--- src/rtl/pci_cmd_control_if.sv ---
// Bus bundle for the PCI command decoder: initiator/target control lines in,
// latched command and storage strobes out.
interface pci_cmd_control_if;
  logic       Frame;
  logic       Irdy;
  logic       Devsel;
  logic [3:0] CBE;
  logic [1:0] rw;
  logic       RE;
  logic       WE;

  modport master (
    output Frame, Irdy, Devsel, CBE,
    input  rw, RE, WE
  );

  modport slave (
    input  Frame, Irdy, Devsel, CBE,
    output rw, RE, WE
  );
endinterface

--- src/rtl/pci_cmd_control.sv ---
// PCI command decoder: latches the address-phase command and produces
// one-cycle read/write strobes for every claimed, ready data phase.
module pci_cmd_control (
  input  logic                Clock,
  input  logic                RST,
  pci_cmd_control_if.slave    bus
);

  typedef enum logic [1:0] {
    IDLE   = 2'b00,
    DATA   = 2'b01,
    IGNORE = 2'b10
  } state_t;

  state_t     state_reg, state_next;
  logic [1:0] rw_reg, rw_next;
  // Set once an idle bus edge has been seen; a transaction already under way
  // when reset releases must run to completion before a new one is accepted.
  logic       armed_reg, armed_next;
  logic       bus_idle;

  assign bus_idle = bus.Frame & bus.Irdy;

  always_ff @(posedge Clock) begin
    if (RST) begin
      state_reg <= IDLE;
      rw_reg    <= 2'b00;
      armed_reg <= 1'b0;
    end else begin
      state_reg <= state_next;
      rw_reg    <= rw_next;
      armed_reg <= armed_next;
    end
  end

  always_comb begin
    state_next = state_reg;
    rw_next    = rw_reg;
    armed_next = armed_reg | bus_idle;
    case (state_reg)
      IDLE: begin
        rw_next = 2'b00;
        if (!bus.Frame && armed_reg) begin
          armed_next = 1'b0;
          case (bus.CBE)
            4'b0110: begin
              rw_next    = 2'b01;
              state_next = DATA;
            end
            4'b0111: begin
              rw_next    = 2'b10;
              state_next = DATA;
            end
            default: begin
              rw_next    = 2'b11;
              state_next = IGNORE;
            end
          endcase
        end
      end
      DATA, IGNORE: begin
        if (bus_idle) begin
          rw_next    = 2'b00;
          state_next = IDLE;
        end
      end
      default: begin
        rw_next    = 2'b00;
        state_next = IDLE;
      end
    endcase
  end

  assign bus.rw = rw_reg;
  assign bus.RE = (state_reg == DATA) && (rw_reg == 2'b01) && !bus.Devsel && !bus.Irdy;
  assign bus.WE = (state_reg == DATA) && (rw_reg == 2'b10) && !bus.Devsel && !bus.Irdy;

endmodule

--- src/flat_wrapper.sv ---
// flat-port wrapper written by rule: the top's interface ports become plain ports
module pci_cmd_control_flat 
  (Clock, RST, bus_Frame, bus_Irdy, bus_Devsel, bus_CBE, bus_rw, bus_RE, bus_WE);
  pci_cmd_control_if bus_i ();
  input  logic Clock;
  input  logic RST;
  input wire logic [$bits(bus_i.Frame)-1:0] bus_Frame;
  input wire logic [$bits(bus_i.Irdy)-1:0] bus_Irdy;
  input wire logic [$bits(bus_i.Devsel)-1:0] bus_Devsel;
  input wire logic [$bits(bus_i.CBE)-1:0] bus_CBE;
  output wire logic [$bits(bus_i.rw)-1:0] bus_rw;
  output wire logic [$bits(bus_i.RE)-1:0] bus_RE;
  output wire logic [$bits(bus_i.WE)-1:0] bus_WE;
  assign bus_i.Frame = bus_Frame;
  assign bus_i.Irdy = bus_Irdy;
  assign bus_i.Devsel = bus_Devsel;
  assign bus_i.CBE = bus_CBE;
  assign bus_rw = bus_i.rw;
  assign bus_RE = bus_i.RE;
  assign bus_WE = bus_i.WE;
  pci_cmd_control u_core (.Clock(Clock), .RST(RST), .bus(bus_i));
endmodule
--- config.mk ---
export PLATFORM = ihp-sg13g2
export DESIGN_NAME = pci_cmd_control_flat
export DESIGN_NICKNAME = d
export VERILOG_FILES = /design/src/rtl/pci_cmd_control_if.sv /design/src/rtl/pci_cmd_control.sv /design/src/flat_wrapper.sv
export SDC_FILE = /design/constraint.sdc
export NUM_CORES = 1
export LEC_CHECK = 0
export BUFFER_PORTS_ARGS = -buffer_cell sg13g2_buf_2
export CORE_AREA = 20 20 83 86
export CTS_BUF_LIST = sg13g2_buf_4
export DETAILED_ROUTE_END_ITERATION = 6
export DIE_AREA = 0 0 103 106
export GPL_ROUTABILITY_DRIVEN = 1
export PLACE_DENSITY = 0.37
export SLEW_MARGIN = 20
export SYNTH_ARGS = -nofsm -noshare
export SYNTH_HDL_FRONTEND = slang
export SYNTH_SLANG_ARGS = --single-unit
export TNS_END_PERCENT = 100
--- constraint.sdc ---
create_clock -name Clock -period 1.2 [get_ports Clock]
set_input_delay 0 -clock Clock [delete_from_list [all_inputs] [get_ports Clock]]
set_output_delay 0 -clock Clock [all_outputs]
set_load 0.02 [all_outputs]
==> results of run 1 <==
==> worst max-delay path: cells and delay by family (launching register included) <==
| kind | cells | cell delay (ns) |
|---|---|---|
| buffers and inverters | 1 | 0.14 |
| DFF | 1 | 0.21 |
| and+or+nand+nor | 2 | 0.28 |
==> where the power goes <==
| part | internal, mW | switching (mW) | total, mW |
|---|---|---|---|
| logic | 0.0171 | 0.0148 | 0.0319 |
| clock network | 0.0934 | 0.0443 | 0.138 |
| registers | 0.232 | 0.00288 | 0.234 |
| total | 0.342 | 0.0620 | 0.404 |
==> metrics by stage <==
stage	hold slack (ns)	instances	utilization, %
floorplan	0.0527	38	-
finish	0.0330	55	19.2
global route	0.0512	55	19.2
global placement	0.162	50	17.5
detailed placement	0.157	50	17.5
CTS	0.0367	55	19.2
==> worst min-delay path by stage <==
stage / end / slack [ns] / start
after CTS: u_core.state_reg[0]$_SDFFE_PP0P_ / 0.04 / bus_CBE[1]
after floorplan: u_core.armed_reg$_SDFF_PP0_ / 0.05 / RST
after detailed placement: u_core.state_reg[0]$_SDFFE_PP0P_ / 0.16 / RST
after global placement: u_core.state_reg[0]$_SDFFE_PP0P_ / 0.16 / RST
after global routing: u_core.state_reg[0]$_SDFFE_PP0P_ / 0.05 / bus_CBE[1]
final: u_core.state_reg[0]$_SDFFE_PP0P_ / 0.03 / bus_CBE[1]
==> cell usage after synthesis (all sizes together) <==
| cell | count |
|---|---|
| dfrbpq | 5 |
| nand2b | 5 |
| a21oi | 4 |
| nand3 | 3 |
| nand2 | 2 |
| nand3b | 2 |
| nor2 | 2 |
| nor4 | 2 |
| o21ai | 2 |
| inv | 1 |
| nand4 | 1 |
| nor2b | 1 |
| nor3 | 1 |
| or2 | 1 |
| tiehi | 1 |
| xor2 | 1 |
==> cell families (layout without fill, tap and decap cells) <==
logic type                Yosys count  in the layout  share of synthesized area (%)
AOI/OAI and AO/OA                   6              6                           10.4
xor gates and xnor gates            1              1                           2.78
buffers and inverters               1             18                           1.04
DFF                                 5              5                           46.9
other                               1              5                           1.39
and+or+nand+nor                    20             20                           37.5
==> repair_timing <==
| action | in CTS | in global routing |
|---|---|---|
| hold buffers | 1 | 0 |
| setup endpoints to repair | 0 | 0 |
| endpoints found under the hold margin | 1 | 0 |
| setup buffers | 0 | 0 |
==> metal layers <==
metal | vias up | track usage [%] | wire [um]
Metal4 | 0 | 0 | 0
Metal5 | - | 0 | 0
Metal3 | 0 | 3.32 | 675
Metal2 | 125 | 2.94 | 468
Metal1 | 159 | - | -
==> final cells by class <==
cell class / instances / area (um^2) / area share, %
multi-input cells: 27 / 265 / 36.5
flip-flops and latches: 5 / 245 / 33.8
repair buffers: 13 / 125 / 17.3
clock buffers: 3 / 43.5 / 6.00
tie cells: 5 / 36.3 / 5.00
clock inverters: 1 / 5.44 / 0.750
inverters: 1 / 5.44 / 0.750
==> qor.csv, run 1 <==
stage;metric;value;unit
final_layout;Fill cells;285;
sta;Final setup viols;0;
final_layout;design area;726;um^2
final_layout;Ant. Diodes;0;
global_routing;largest net degree at the start of global routing;6;
floorplanning;Core Area;3770;um^2
clock_tree;CTS Buf Count;3;
critical_path;R2R Path Start;u_core.state_reg[0]$_SDFFE_PP0P_;
route;Post-route DRC;0;
critical_path;critical path class;reg2out;
floorplanning;num tapcells;0;
yosys;top cell type's share of synthesized area;46.9;%
critical_path;Critical Path End;bus_RE;
critical_path;crit path launch;u_core.state_reg[1]$_SDFFE_PP0P_;
sta;period utilization;65.7;%
yosys;Mapped Cells;34;
yosys;area of the mapped netlist;523;um^2
critical_path;R2R Path End;u_core.bus.rw[1]$_SDFFE_PP0P_;
route;drt pass-1 iters;2;
sta;Slew @ Worst Pin;0.129;ns
final_layout;Area growth, synth to finish;38.9;%
critical_path;Worst R2R Path Depth;3;
clock_tree;Clock Sinks;5;
final_layout;Net count, final;65;
sta;post-route minimum period;0.788;ns
critical_path;Worst Path Required;1.20;ns
final_layout;share of layout cells above drive strength 1;30.9;%
sta;Pins Over Slew Limit;0;
floorplanning;Top-Level Pins;13;
final_layout;most frequent cells in the layout;12 x buf_2, 5 x nand2b_1, 5 x dfrbpq_1, 5 x tiehi, 4 x a21oi_1;
power;Tot Pwr;0.404;mW
route;Final ANT Viol Nets;0;
sta;worst setup margin;0.412;ns
clock_tree;Skew-Pair Late Insertion Delay;0.16;ns
global_routing;vias in the first global route;308;
placed_design;HPWL after DPL;996;um
route;routed vias;284;
placed_design;area post-placement;660;um^2
critical_path;Startpoint Class;flop;
clock_tree;CTS H-tree depth;1;
critical_path;Crit path largest cell delay;0.21;ns
yosys;post-synthesis sequential area ratio;46.9;%
sta;RSZ-0062 raised after global routing;false;
status;status;finished clean;
sta;pins over their fanout limit;0;
floorplanning;chip height;106;um
critical_path;critical path, cell by cell;nand2b_1 > nor4_1 > buf_2;
run;Max Cap Violations;0;
placed_design;worst slack, placed;0.468;ns
critical_path;Worst Path Arrival;0.79;ns
placed_design;final RePlAce weighted congestion;0.507;
global_routing;antenna violations before repair;0;
global_routing;GRT Util Overall;1.59;%
sta;setup TNS;0;ns
floorplanning;Row Count;16;
power;Max VDD drop;1.18;mV
yosys;flops & latches, synth;5;
clock_tree;CTS Root Cell;buf_4;
floorplanning;initial core utilization;13.8;%
floorplanning;die area;10900;um^2
route;DR iter-0 viols;12;
floorplanning;Die X;103;um
clock_tree;post-cts resize count;0;
sta;Final Hold Fails;0;
route;via/cell ratio;5.16;
power;pwr dens;557;nW/um^2
global_routing;first-pass GRT wire length;1700;um
yosys;Synth Area per Inst;15.4;um^2
min_path;HP Class;in2reg;
critical_path;Worst path slowest cell;dfrbpq_1;
sta;Fmax;1.27;GHz
final_layout;most common cell after layout, fill and taps aside;buf_2;
yosys;Synth area leaders;dfrbpq_1 47%, nand2b_1 8.7%, a21oi_1 6.9%;
critical_path;CP max FO;4;
yosys;YS warnings;1;
critical_path;Worst setup EP type;output pin;
yosys;Netlist cell types;16;
critical_path;Reg2Reg Setup Slack;0.47;ns
power;Leak;191;nW
yosys;area leader, netlist;dfrbpq_1;
sta;max_slew headroom;94.9;%
clock_tree;TritonCTS clock tree;built;
placed_design;Port Buffer Count;12;
global_routing;aggregate global routing overflow;0;
min_path;Cells on Worst Hold Path;3;
sta;Clock Skew;0.00344;ns
clock_tree;clk slew on worst S/H paths;0.03;ns
clock_tree;clk buf depth;2;
route;Routed WL;1140;um
route;WL/cell;20.8;um
(Power assumes the default switching activity.)
==> run 2, diff against run 1 <==
--- a/config.mk
+++ b/config.mk
@@ -5,13 +5,14 @@
 export SDC_FILE = /design/constraint.sdc
 export NUM_CORES = 1
 export LEC_CHECK = 0
+export ABC_AREA = 1
 export BUFFER_PORTS_ARGS = -buffer_cell sg13g2_buf_2
 export CORE_AREA = 20 20 83 86
 export CTS_BUF_LIST = sg13g2_buf_4
 export DETAILED_ROUTE_END_ITERATION = 6
 export DIE_AREA = 0 0 103 106
 export GPL_ROUTABILITY_DRIVEN = 1
-export PLACE_DENSITY = 0.37
+export PLACE_DENSITY = 0.38
 export SLEW_MARGIN = 20
 export SYNTH_ARGS = -nofsm -noshare
 export SYNTH_HDL_FRONTEND = slang
==> constraint.sdc (replaced) <==
create_clock -name Clock -period 0.8 [get_ports Clock]
set_input_delay 0 -clock Clock [delete_from_list [all_inputs] [get_ports Clock]]
set_output_delay 0 -clock Clock [all_outputs]
set_load 0.02 [all_outputs]
==> run 2 against run 1 <==
Against the previous run: sequential power up 50%; core utilization up 1.2 points; register-to-register slack worse by 0.34 ns; combinational power up 44%; clock-buffer cell count unchanged; synthesized cell count up 18%; first-iteration DRC count up 33%; cell count up 11%; hold slack better by 0.036 ns; critical endpoint is now bus_WE; largest cell class unchanged.
==> qor.csv, run 2 <==
stage;metric;value;unit;change
yosys;Synth area leaders;dfrbpq_1 45%, nand2_1 12%, a21oi_1 6.7%;;was dfrbpq_1 47%, nand2b_1 8.7%, a21oi_1 6.9%
clock_tree;CTS H-tree depth;1;;unchanged
global_routing;aggregate global routing overflow;0;;unchanged
route;wire length on Metal2;491;um;was 468 um
sta;pins over their fanout limit;0;;unchanged
floorplanning;die area;10900;um^2;unchanged
route;Routed WL;1130;um;was 1140 um
yosys;area leader, netlist;dfrbpq_1;;unchanged
route;routed vias;292;;was 284
critical_path;Crit path largest cell delay;0.20;ns;was 0.21 ns
route;WL/cell;18.5;um;was 20.8 um
power;Clock Power Share;34.1;%;about the same
sta;Slew @ Worst Pin;0.135;ns;was 0.129 ns
critical_path;WP buf/inv;3;;was 1
clock_tree;CTS Buf Count;3;;unchanged
route;Post-route DRC;0;;unchanged
global_routing;largest net degree at the start of global routing;6;;unchanged
final_layout;Fill cells;286;;was 285
critical_path;Worst setup EP type;output pin;;unchanged
min_path;Cells on Worst Hold Path;4;;was 3
clock_tree;CTS Root Cell;buf_4;;unchanged
critical_path;Worst Path Required;0.80;ns;was 1.20 ns
sta;Clock Skew;0.00123;ns;was 0.00344 ns
route;Metal3 routed WL;628;um;was 675 um
yosys;Synth Area per Inst;13.5;um^2;was 15.4 um^2
yosys;flops & latches, synth;5;;unchanged
floorplanning;num tapcells;0;;unchanged
global_routing;first-pass GRT wire length;1770;um;was 1700 um
status;status;finished clean;;unchanged
floorplanning;Row Count;16;;unchanged
critical_path;CP delay by family, top;buffers and inverters;;was simple AND/OR/NAND/NOR gates
power;Switch Pwr;0.0928;mW;was 0.0620 mW
power;Seq pwr share;58.3;%;was 58.0%
power;pwr dens;785;nW/um^2;was 557 nW/um^2
route;Final ANT Viol Nets;0;;unchanged
clock_tree;Skew-Pair Late Insertion Delay;0.16;ns;about the same
placed_design;final RePlAce weighted congestion;0.517;;was 0.507
sta;Pins Over Slew Limit;0;;unchanged
critical_path;Reg2Reg Setup Slack;0.13;ns;was 0.47 ns
critical_path;Worst R2R Path Depth;5;;was 3
critical_path;Worst path slowest cell;dfrbpq_2;;was dfrbpq_1
floorplanning;Die X;103;um;unchanged
final_layout;Ant. Diodes;0;;unchanged
yosys;most frequent cell after synthesis;nand2_1;;
min_path;HP Class;in2reg;;unchanged
critical_path;Startpoint Class;flop;;unchanged
sta;Final Hold Fails;0;;unchanged
global_routing;antenna violations before repair;0;;unchanged
sta;Final setup viols;0;;unchanged
placed_design;Port Buffer Count;12;;unchanged
route;Metal4 WL;7;um;was 0 um
yosys;Post-synth top flop;dfrbpq_1;;unchanged
clock_tree;Clock Sinks;5;;unchanged
power;Sw Share;15.4;%;was 15.3%
floorplanning;initial core utilization;14.3;%;was 13.8%
clock_tree;clk slew on worst S/H paths;0.03;ns;about the same
sta;max_slew headroom;94.6;%;was 94.9%
final_layout;Area growth, synth to finish;42.3;%;was 38.9%
floorplanning;chip height;106;um;unchanged
yosys;top cell type's share of synthesized area;45.3;%;was 46.9%
power;Tot Pwr;0.604;mW;was 0.404 mW
final_layout;share of layout cells above drive strength 1;41.0;%;was 30.9%
yosys;post-synthesis sequential area ratio;45.3;%;was 46.9%
global_routing;GRT Util Overall;1.58;%;was 1.59%
route;drt pass-1 iters;2;;unchanged
floorplanning;Top-Level Pins;13;;unchanged
clock_tree;clk buf depth;2;;unchanged
route;via/cell ratio;4.79;;was 5.16
final_layout;Net count, final;71;;was 65
sta;setup TNS;0;ns;unchanged
sta;post-route minimum period;0.750;ns;
run;Max Cap Violations;0;;unchanged
critical_path;Crit path depth;5;;was 3
yosys;Mapped Cells;40;;was 34
yosys;YS warnings;1;;unchanged
clock_tree;post-CTS setup buffer count;0;;unchanged
sta;period utilization;93.8;%;
sta;hold slack;0.0694;ns;was 0.0330 ns
sta;Fmax;1.33;GHz;
power;Comb pwr share;7.6;%;was 7.9%
critical_path;CP max FO;3;;was 4
final_layout;most frequent cells in the layout;12 x buf_2, 9 x nand2_1, 6 x inv_1;;was 12 x buf_2, 5 x nand2b_1, 5 x dfrbpq_1, 5 x tiehi, 4 x a21oi_1
floorplanning;Core Area;3770;um^2;unchanged
power;Max VDD drop;1.76;mV;was 1.18 mV
route;DR iter-0 viols;16;;was 12
sta;RSZ-0062 raised after global routing;false;;unchanged
power;Leak;187;nW;was 191 nW
critical_path;critical path, cell by cell;inv_4 > nor2_2 > inv_1 > nor4_2 > buf_2;;was nand2b_1 > nor4_1 > buf_2
yosys;Netlist cell types;18;;was 16
yosys;area of the mapped netlist;541;um^2;was 523 um^2
yosys;most common library cells after synthesis;9 x nand2_1, 5 x dfrbpq_1, 5 x inv_1, 4 x a21oi_1;;was 5 x dfrbpq_1, 5 x nand2b_1, 4 x a21oi_1, 3 x nand3_1
critical_path;critical path class;reg2out;;unchanged
power;Int Pwr;0.511;mW;was 0.342 mW
critical_path;Worst Path Arrival;0.75;ns;was 0.79 ns
global_routing;vias in the first global route;317;;was 308
clock_tree;TritonCTS clock tree;built;;unchanged
final_layout;most common cell after layout, fill and taps aside;buf_2;;unchanged
==> run 2: changes by cell type after synthesis, sizes merged, moves of 2 or more <==
cell    change
inv         +6
nand2b      -4
nand2       +8
nand3b      -2
nand3       -2
==> run 2: what timing repair did <==
| action | 4_1_cts | 5_1_grt |
|---|---|---|
| endpoints found under the hold margin | 4 | 0 |
| hold buffers | 1 | 0 |
| endpoints found under the setup margin | 1 | 2 |
| resized for setup | 1 | 4 |
==> run 2: cell families after synthesis <==
family	Yosys count	share of synthesized area, %
DFF	5	45.3
AOI/OAI and AO/OA	6	10.4
other	1	1.34
buffers and inverters	7	9.06
and+or+nand+nor	21	33.9
==> run 2: final timing paths <==
kind                                        end                             start
setup reg to reg  u_core.bus.rw[0]$_SDFFE_PP0P_  u_core.state_reg[1]$_SDFFE_PP0P_
hold / removal    u_core.bus.rw[0]$_SDFFE_PP0P_                        bus_CBE[0]
hold reg to reg     u_core.armed_reg$_SDFF_PP0_       u_core.armed_reg$_SDFF_PP0_
setup / recovery                         bus_WE  u_core.state_reg[0]$_SDFFE_PP0P_
==> run 2: worst min-delay path: stages <==
cell and delay (ns):
buf_2 0.06, nand2_1 0.05, nand2_1 0.04, a21oi_1 0.05
==> run 2: power groups by stage <==
stage | Clock [mW] | Sequential (mW) | Combinational, mW
after floorplan | 0 | 0.354 | 0.0207
after global placement | 0 | 0.354 | 0.0422
after detailed placement | 0 | 0.354 | 0.0421
after CTS | 0.210 | 0.351 | 0.0455
after global routing | 0.220 | 0.352 | 0.0516
final | 0.206 | 0.352 | 0.0460
==> run 2: layer usage <==
layer   track usage (%)  share of wire [%]
Metal2             3.72                 44
Metal3             2.73                 56
Metal4                0               0.62
Metal5                0                  0
==> run 2: final cells by class <==
cell class / count / area [um^2] / area share, %
inverter: 7 / 49.0 / 6.37
timing repair buffer: 13 / 125 / 16.3
tie: 5 / 36.3 / 4.72
clock inverter: 1 / 5.44 / 0.708
clock buffer: 3 / 43.5 / 5.66
sequential: 5 / 249 / 32.3
multi-input combinational: 27 / 261 / 34.0
==> run 2: stage by stage <==
stage	utilization, %	cells	worst slack, ns	area (um^2)
final	20.4	61	0.0497	769
after global routing	20.4	61	0.00516	769
after floorplan	-	44	0.134	570
after global placement	18.0	56	0.129	679
after detailed placement	18.0	56	0.127	679
after CTS	19.8	61	0.00732	748
==> run 3, diff against run 2 <==
--- a/config.mk
+++ b/config.mk
@@ -7,12 +7,15 @@
 export LEC_CHECK = 0
 export ABC_AREA = 1
 export BUFFER_PORTS_ARGS = -buffer_cell sg13g2_buf_2
+export CELL_PAD_IN_SITES_DETAIL_PLACEMENT = 0
+export CELL_PAD_IN_SITES_GLOBAL_PLACEMENT = 1
 export CORE_AREA = 20 20 83 86
 export CTS_BUF_LIST = sg13g2_buf_4
 export DETAILED_ROUTE_END_ITERATION = 6
 export DIE_AREA = 0 0 103 106
 export GPL_ROUTABILITY_DRIVEN = 1
-export PLACE_DENSITY = 0.38
+export PLACE_DENSITY = 0.45
+export RECOVER_POWER = 50
 export SLEW_MARGIN = 20
 export SYNTH_ARGS = -nofsm -noshare
 export SYNTH_HDL_FRONTEND = slang
==> run 3 against run 2 <==
Against the previous run: maximum frequency up 1.3%; critical path type unchanged; sequential cell count unchanged; highest routed layer unchanged; sequential power about the same; global-route usage up 0.096 points.
==> qor.csv, run 3 (synthesized netlist as in run 2, its figures left out) <==
stage;metric;value;unit;change
status;status;finished clean;;unchanged
sta;setup TNS;0;ns;unchanged
critical_path;R2R Path End;u_core.state_reg[1]$_SDFFE_PP0P_;;was u_core.bus.rw[0]$_SDFFE_PP0P_
critical_path;WP buf/inv;3;;unchanged
critical_path;Crit path depth;5;;unchanged
floorplanning;chip height;106;um;unchanged
global_routing;first-pass GRT wire length;1810;um;was 1770 um
critical_path;Startpoint Class;flop;;unchanged
route;Metal3 routed WL;674;um;was 628 um
global_routing;largest net degree at the start of global routing;6;;unchanged
sta;worst setup margin;0.0595;ns;was 0.0497 ns
run;Max Cap Violations;0;;unchanged
route;DR iter-0 viols;8;;was 16
sta;Slew @ Worst Pin;0.127;ns;was 0.135 ns
floorplanning;Core Area;3770;um^2;unchanged
route;Metal4 WL;11;um;was 7 um
power;Switch Pwr;0.0909;mW;was 0.0928 mW
critical_path;Worst Path Arrival;0.74;ns;was 0.75 ns
clock_tree;clk slew on worst S/H paths;0.03;ns;about the same
clock_tree;CTS Buf Count;3;;unchanged
clock_tree;Clock Sinks;5;;unchanged
global_routing;vias in the first global route;321;;was 317
sta;Final setup viols;0;;unchanged
sta;post-route minimum period;0.740;ns;was 0.750 ns
placed_design;area post-placement;679;um^2;unchanged
floorplanning;Row Count;16;;unchanged
min_path;HP Class;in2reg;;unchanged
critical_path;CP delay by family, top;buffers and inverters;;unchanged
placed_design;HPWL after DPL;998;um;
floorplanning;num tapcells;0;;unchanged
sta;period utilization;92.6;%;was 93.8%
critical_path;Critical Path End;bus_WE;;unchanged
power;Int Pwr;0.511;mW;about the same
sta;Fmax;1.35;GHz;was 1.33 GHz
placed_design;Port Buffer Count;12;;unchanged
sta;pins over their fanout limit;0;;unchanged
final_layout;Area growth, synth to finish;40.3;%;was 42.3%
floorplanning;die area;10900;um^2;unchanged
clock_tree;Skew-Pair Late Insertion Delay;0.16;ns;about the same
clock_tree;TritonCTS clock tree;built;;unchanged
critical_path;CP max FO;3;;unchanged
power;Sw Share;15.1;%;was 15.4%
final_layout;most common cell after layout, fill and taps aside;buf_2;;unchanged
critical_path;Worst setup EP type;output pin;;unchanged
sta;Clock Skew;0.00131;ns;was 0.00123 ns
route;Post-route DRC;0;;unchanged
power;Clock Power Share;34.0;%;was 34.1%
critical_path;Worst R2R Path Depth;5;;unchanged
power;Comb pwr share;7.5;%;was 7.6%
critical_path;Worst path slowest cell;dfrbpq_2;;unchanged
clock_tree;CTS H-tree depth;1;;unchanged
power;Seq pwr share;58.5;%;was 58.3%
floorplanning;Die X;103;um;unchanged
placed_design;final RePlAce weighted congestion;0.527;;was 0.517
floorplanning;initial core utilization;14.3;%;unchanged
power;Leak;188;nW;was 187 nW
critical_path;Crit path largest cell delay;0.20;ns;about the same
route;drt pass-1 iters;2;;unchanged
critical_path;Worst Path Required;0.80;ns;about the same
final_layout;Ant. Diodes;0;;unchanged
critical_path;crit path launch;u_core.state_reg[0]$_SDFFE_PP0P_;;unchanged
final_layout;most frequent cells in the layout;10 x buf_2, 9 x nand2_1, 6 x inv_1;;was 12 x buf_2, 9 x nand2_1, 6 x inv_1
critical_path;critical path class;reg2out;;unchanged
clock_tree;post-CTS setup buffer count;0;;unchanged
route;wire length on Metal2;472;um;was 491 um
global_routing;aggregate global routing overflow;0;;unchanged
route;routed vias;293;;was 292
sta;Final Hold Fails;0;;unchanged
critical_path;critical path, cell by cell;inv_4 > nor2_2 > inv_1 > nor4_2 > buf_2;;unchanged
placed_design;worst slack, placed;0.125;ns;was 0.127 ns
critical_path;Reg2Reg Setup Slack;0.13;ns;about the same
route;Routed WL;1160;um;was 1130 um
route;via/cell ratio;4.80;;was 4.79
final_layout;share of layout cells above drive strength 1;36.1;%;was 41.0%
floorplanning;Top-Level Pins;13;;unchanged
final_layout;design area;758;um^2;was 769 um^2
sta;Pins Over Slew Limit;0;;unchanged
final_layout;Net count, final;71;;unchanged
power;pwr dens;793;nW/um^2;was 785 nW/um^2
route;WL/cell;19.0;um;was 18.5 um
critical_path;R2R Path Start;u_core.state_reg[1]$_SDFFE_PP0P_;;unchanged
clock_tree;clk buf depth;2;;unchanged
sta;max_slew headroom;94.9;%;was 94.6%
clock_tree;CTS Root Cell;buf_4;;unchanged
power;Max VDD drop;2.59;mV;was 1.76 mV
route;Final ANT Viol Nets;0;;unchanged
global_routing;antenna violations before repair;0;;unchanged
global_routing;GRT Util Overall;1.68;%;was 1.58%
==> run 3: worst min-delay path, cell delays in order <==
cell and delay [ns]:
buf_2 0.06, nand2_1 0.05, nand2_1 0.04, a21oi_1 0.05
==> run 3: layout make-up <==
class / instances / area [um^2]
Multi-Input combinational cell: 27 / 254
Timing Repair Buffer: 13 / 122
Clock inverter: 1 / 5.44
Inverter: 7 / 49.0
Fill cell: 283 / 3020
Clock buffer: 3 / 43.5
Tie cell: 5 / 36.3
Sequential cell: 5 / 249
==> run 3: layer usage <==
layer | part of all wire [%] | vias to the layer above | global-route usage, %
Metal2 | 41 | 122 | 3.17
Metal1 | - | 169 | -
Metal5 | 0 | - | 0
Metal4 | 0.95 | 0 | 0
Metal3 | 58 | 2 | 3.46
==> run 3: how the worst min path moves through the flow <==
| stage | slack (ns) | end | cells past startpoint | startpoint |
|---|---|---|---|---|
| 6_report | 0.08 | u_core.bus.rw[0]$_SDFFE_PP0P_ | 4 | bus_CBE[0] |
| 5_1_grt | 0.08 | u_core.armed_reg$_SDFF_PP0_ | 3 | bus_Frame |
| 3_3_place_gp | 0.16 | u_core.state_reg[1]$_SDFFE_PP0P_ | 2 | RST |
| 4_1_cts | 0.08 | u_core.armed_reg$_SDFF_PP0_ | 3 | bus_Frame |
| 2_1_floorplan | 0.05 | u_core.armed_reg$_SDFF_PP0_ | 1 | RST |
| 3_5_place_dp | 0.16 | u_core.bus.rw[0]$_SDFFE_PP0P_ | 2 | RST |
==> run 3: through the flow <==
| stage | hold slack (ns) | instances | power (mW) | utilization [%] |
|---|---|---|---|---|
| 2_1_floorplan | 0.0527 | 44 | 0.375 | - |
| 3_3_place_gp | 0.164 | 56 | 0.397 | 18.0 |
| 3_5_place_dp | 0.159 | 56 | 0.396 | 18.0 |
| 4_1_cts | 0.0830 | 61 | 0.609 | 19.8 |
| 5_1_grt | 0.0820 | 61 | 0.625 | 20.1 |
| 6_report | 0.0803 | 61 | 0.602 | 20.1 |
==> run 3: power by group through the flow <==
| stage | Combinational (mW) | Sequential, mW | Clock (mW) |
|---|---|---|---|
| after floorplan | 0.0207 | 0.354 | 0 |
| after global placement | 0.0430 | 0.354 | 0 |
| after detailed placement | 0.0425 | 0.354 | 0 |
| after CTS | 0.0458 | 0.351 | 0.212 |
| after global routing | 0.0506 | 0.353 | 0.222 |
| final | 0.0452 | 0.352 | 0.205 |
==> run 3: repair_timing <==
| action | CTS | global route |
|---|---|---|
| hold endpoints to repair | 5 | 0 |
| endpoints found under the setup margin | 1 | 1 |
| hold buffers | 1 | 0 |
| gates resized for setup | 1 | 3 |
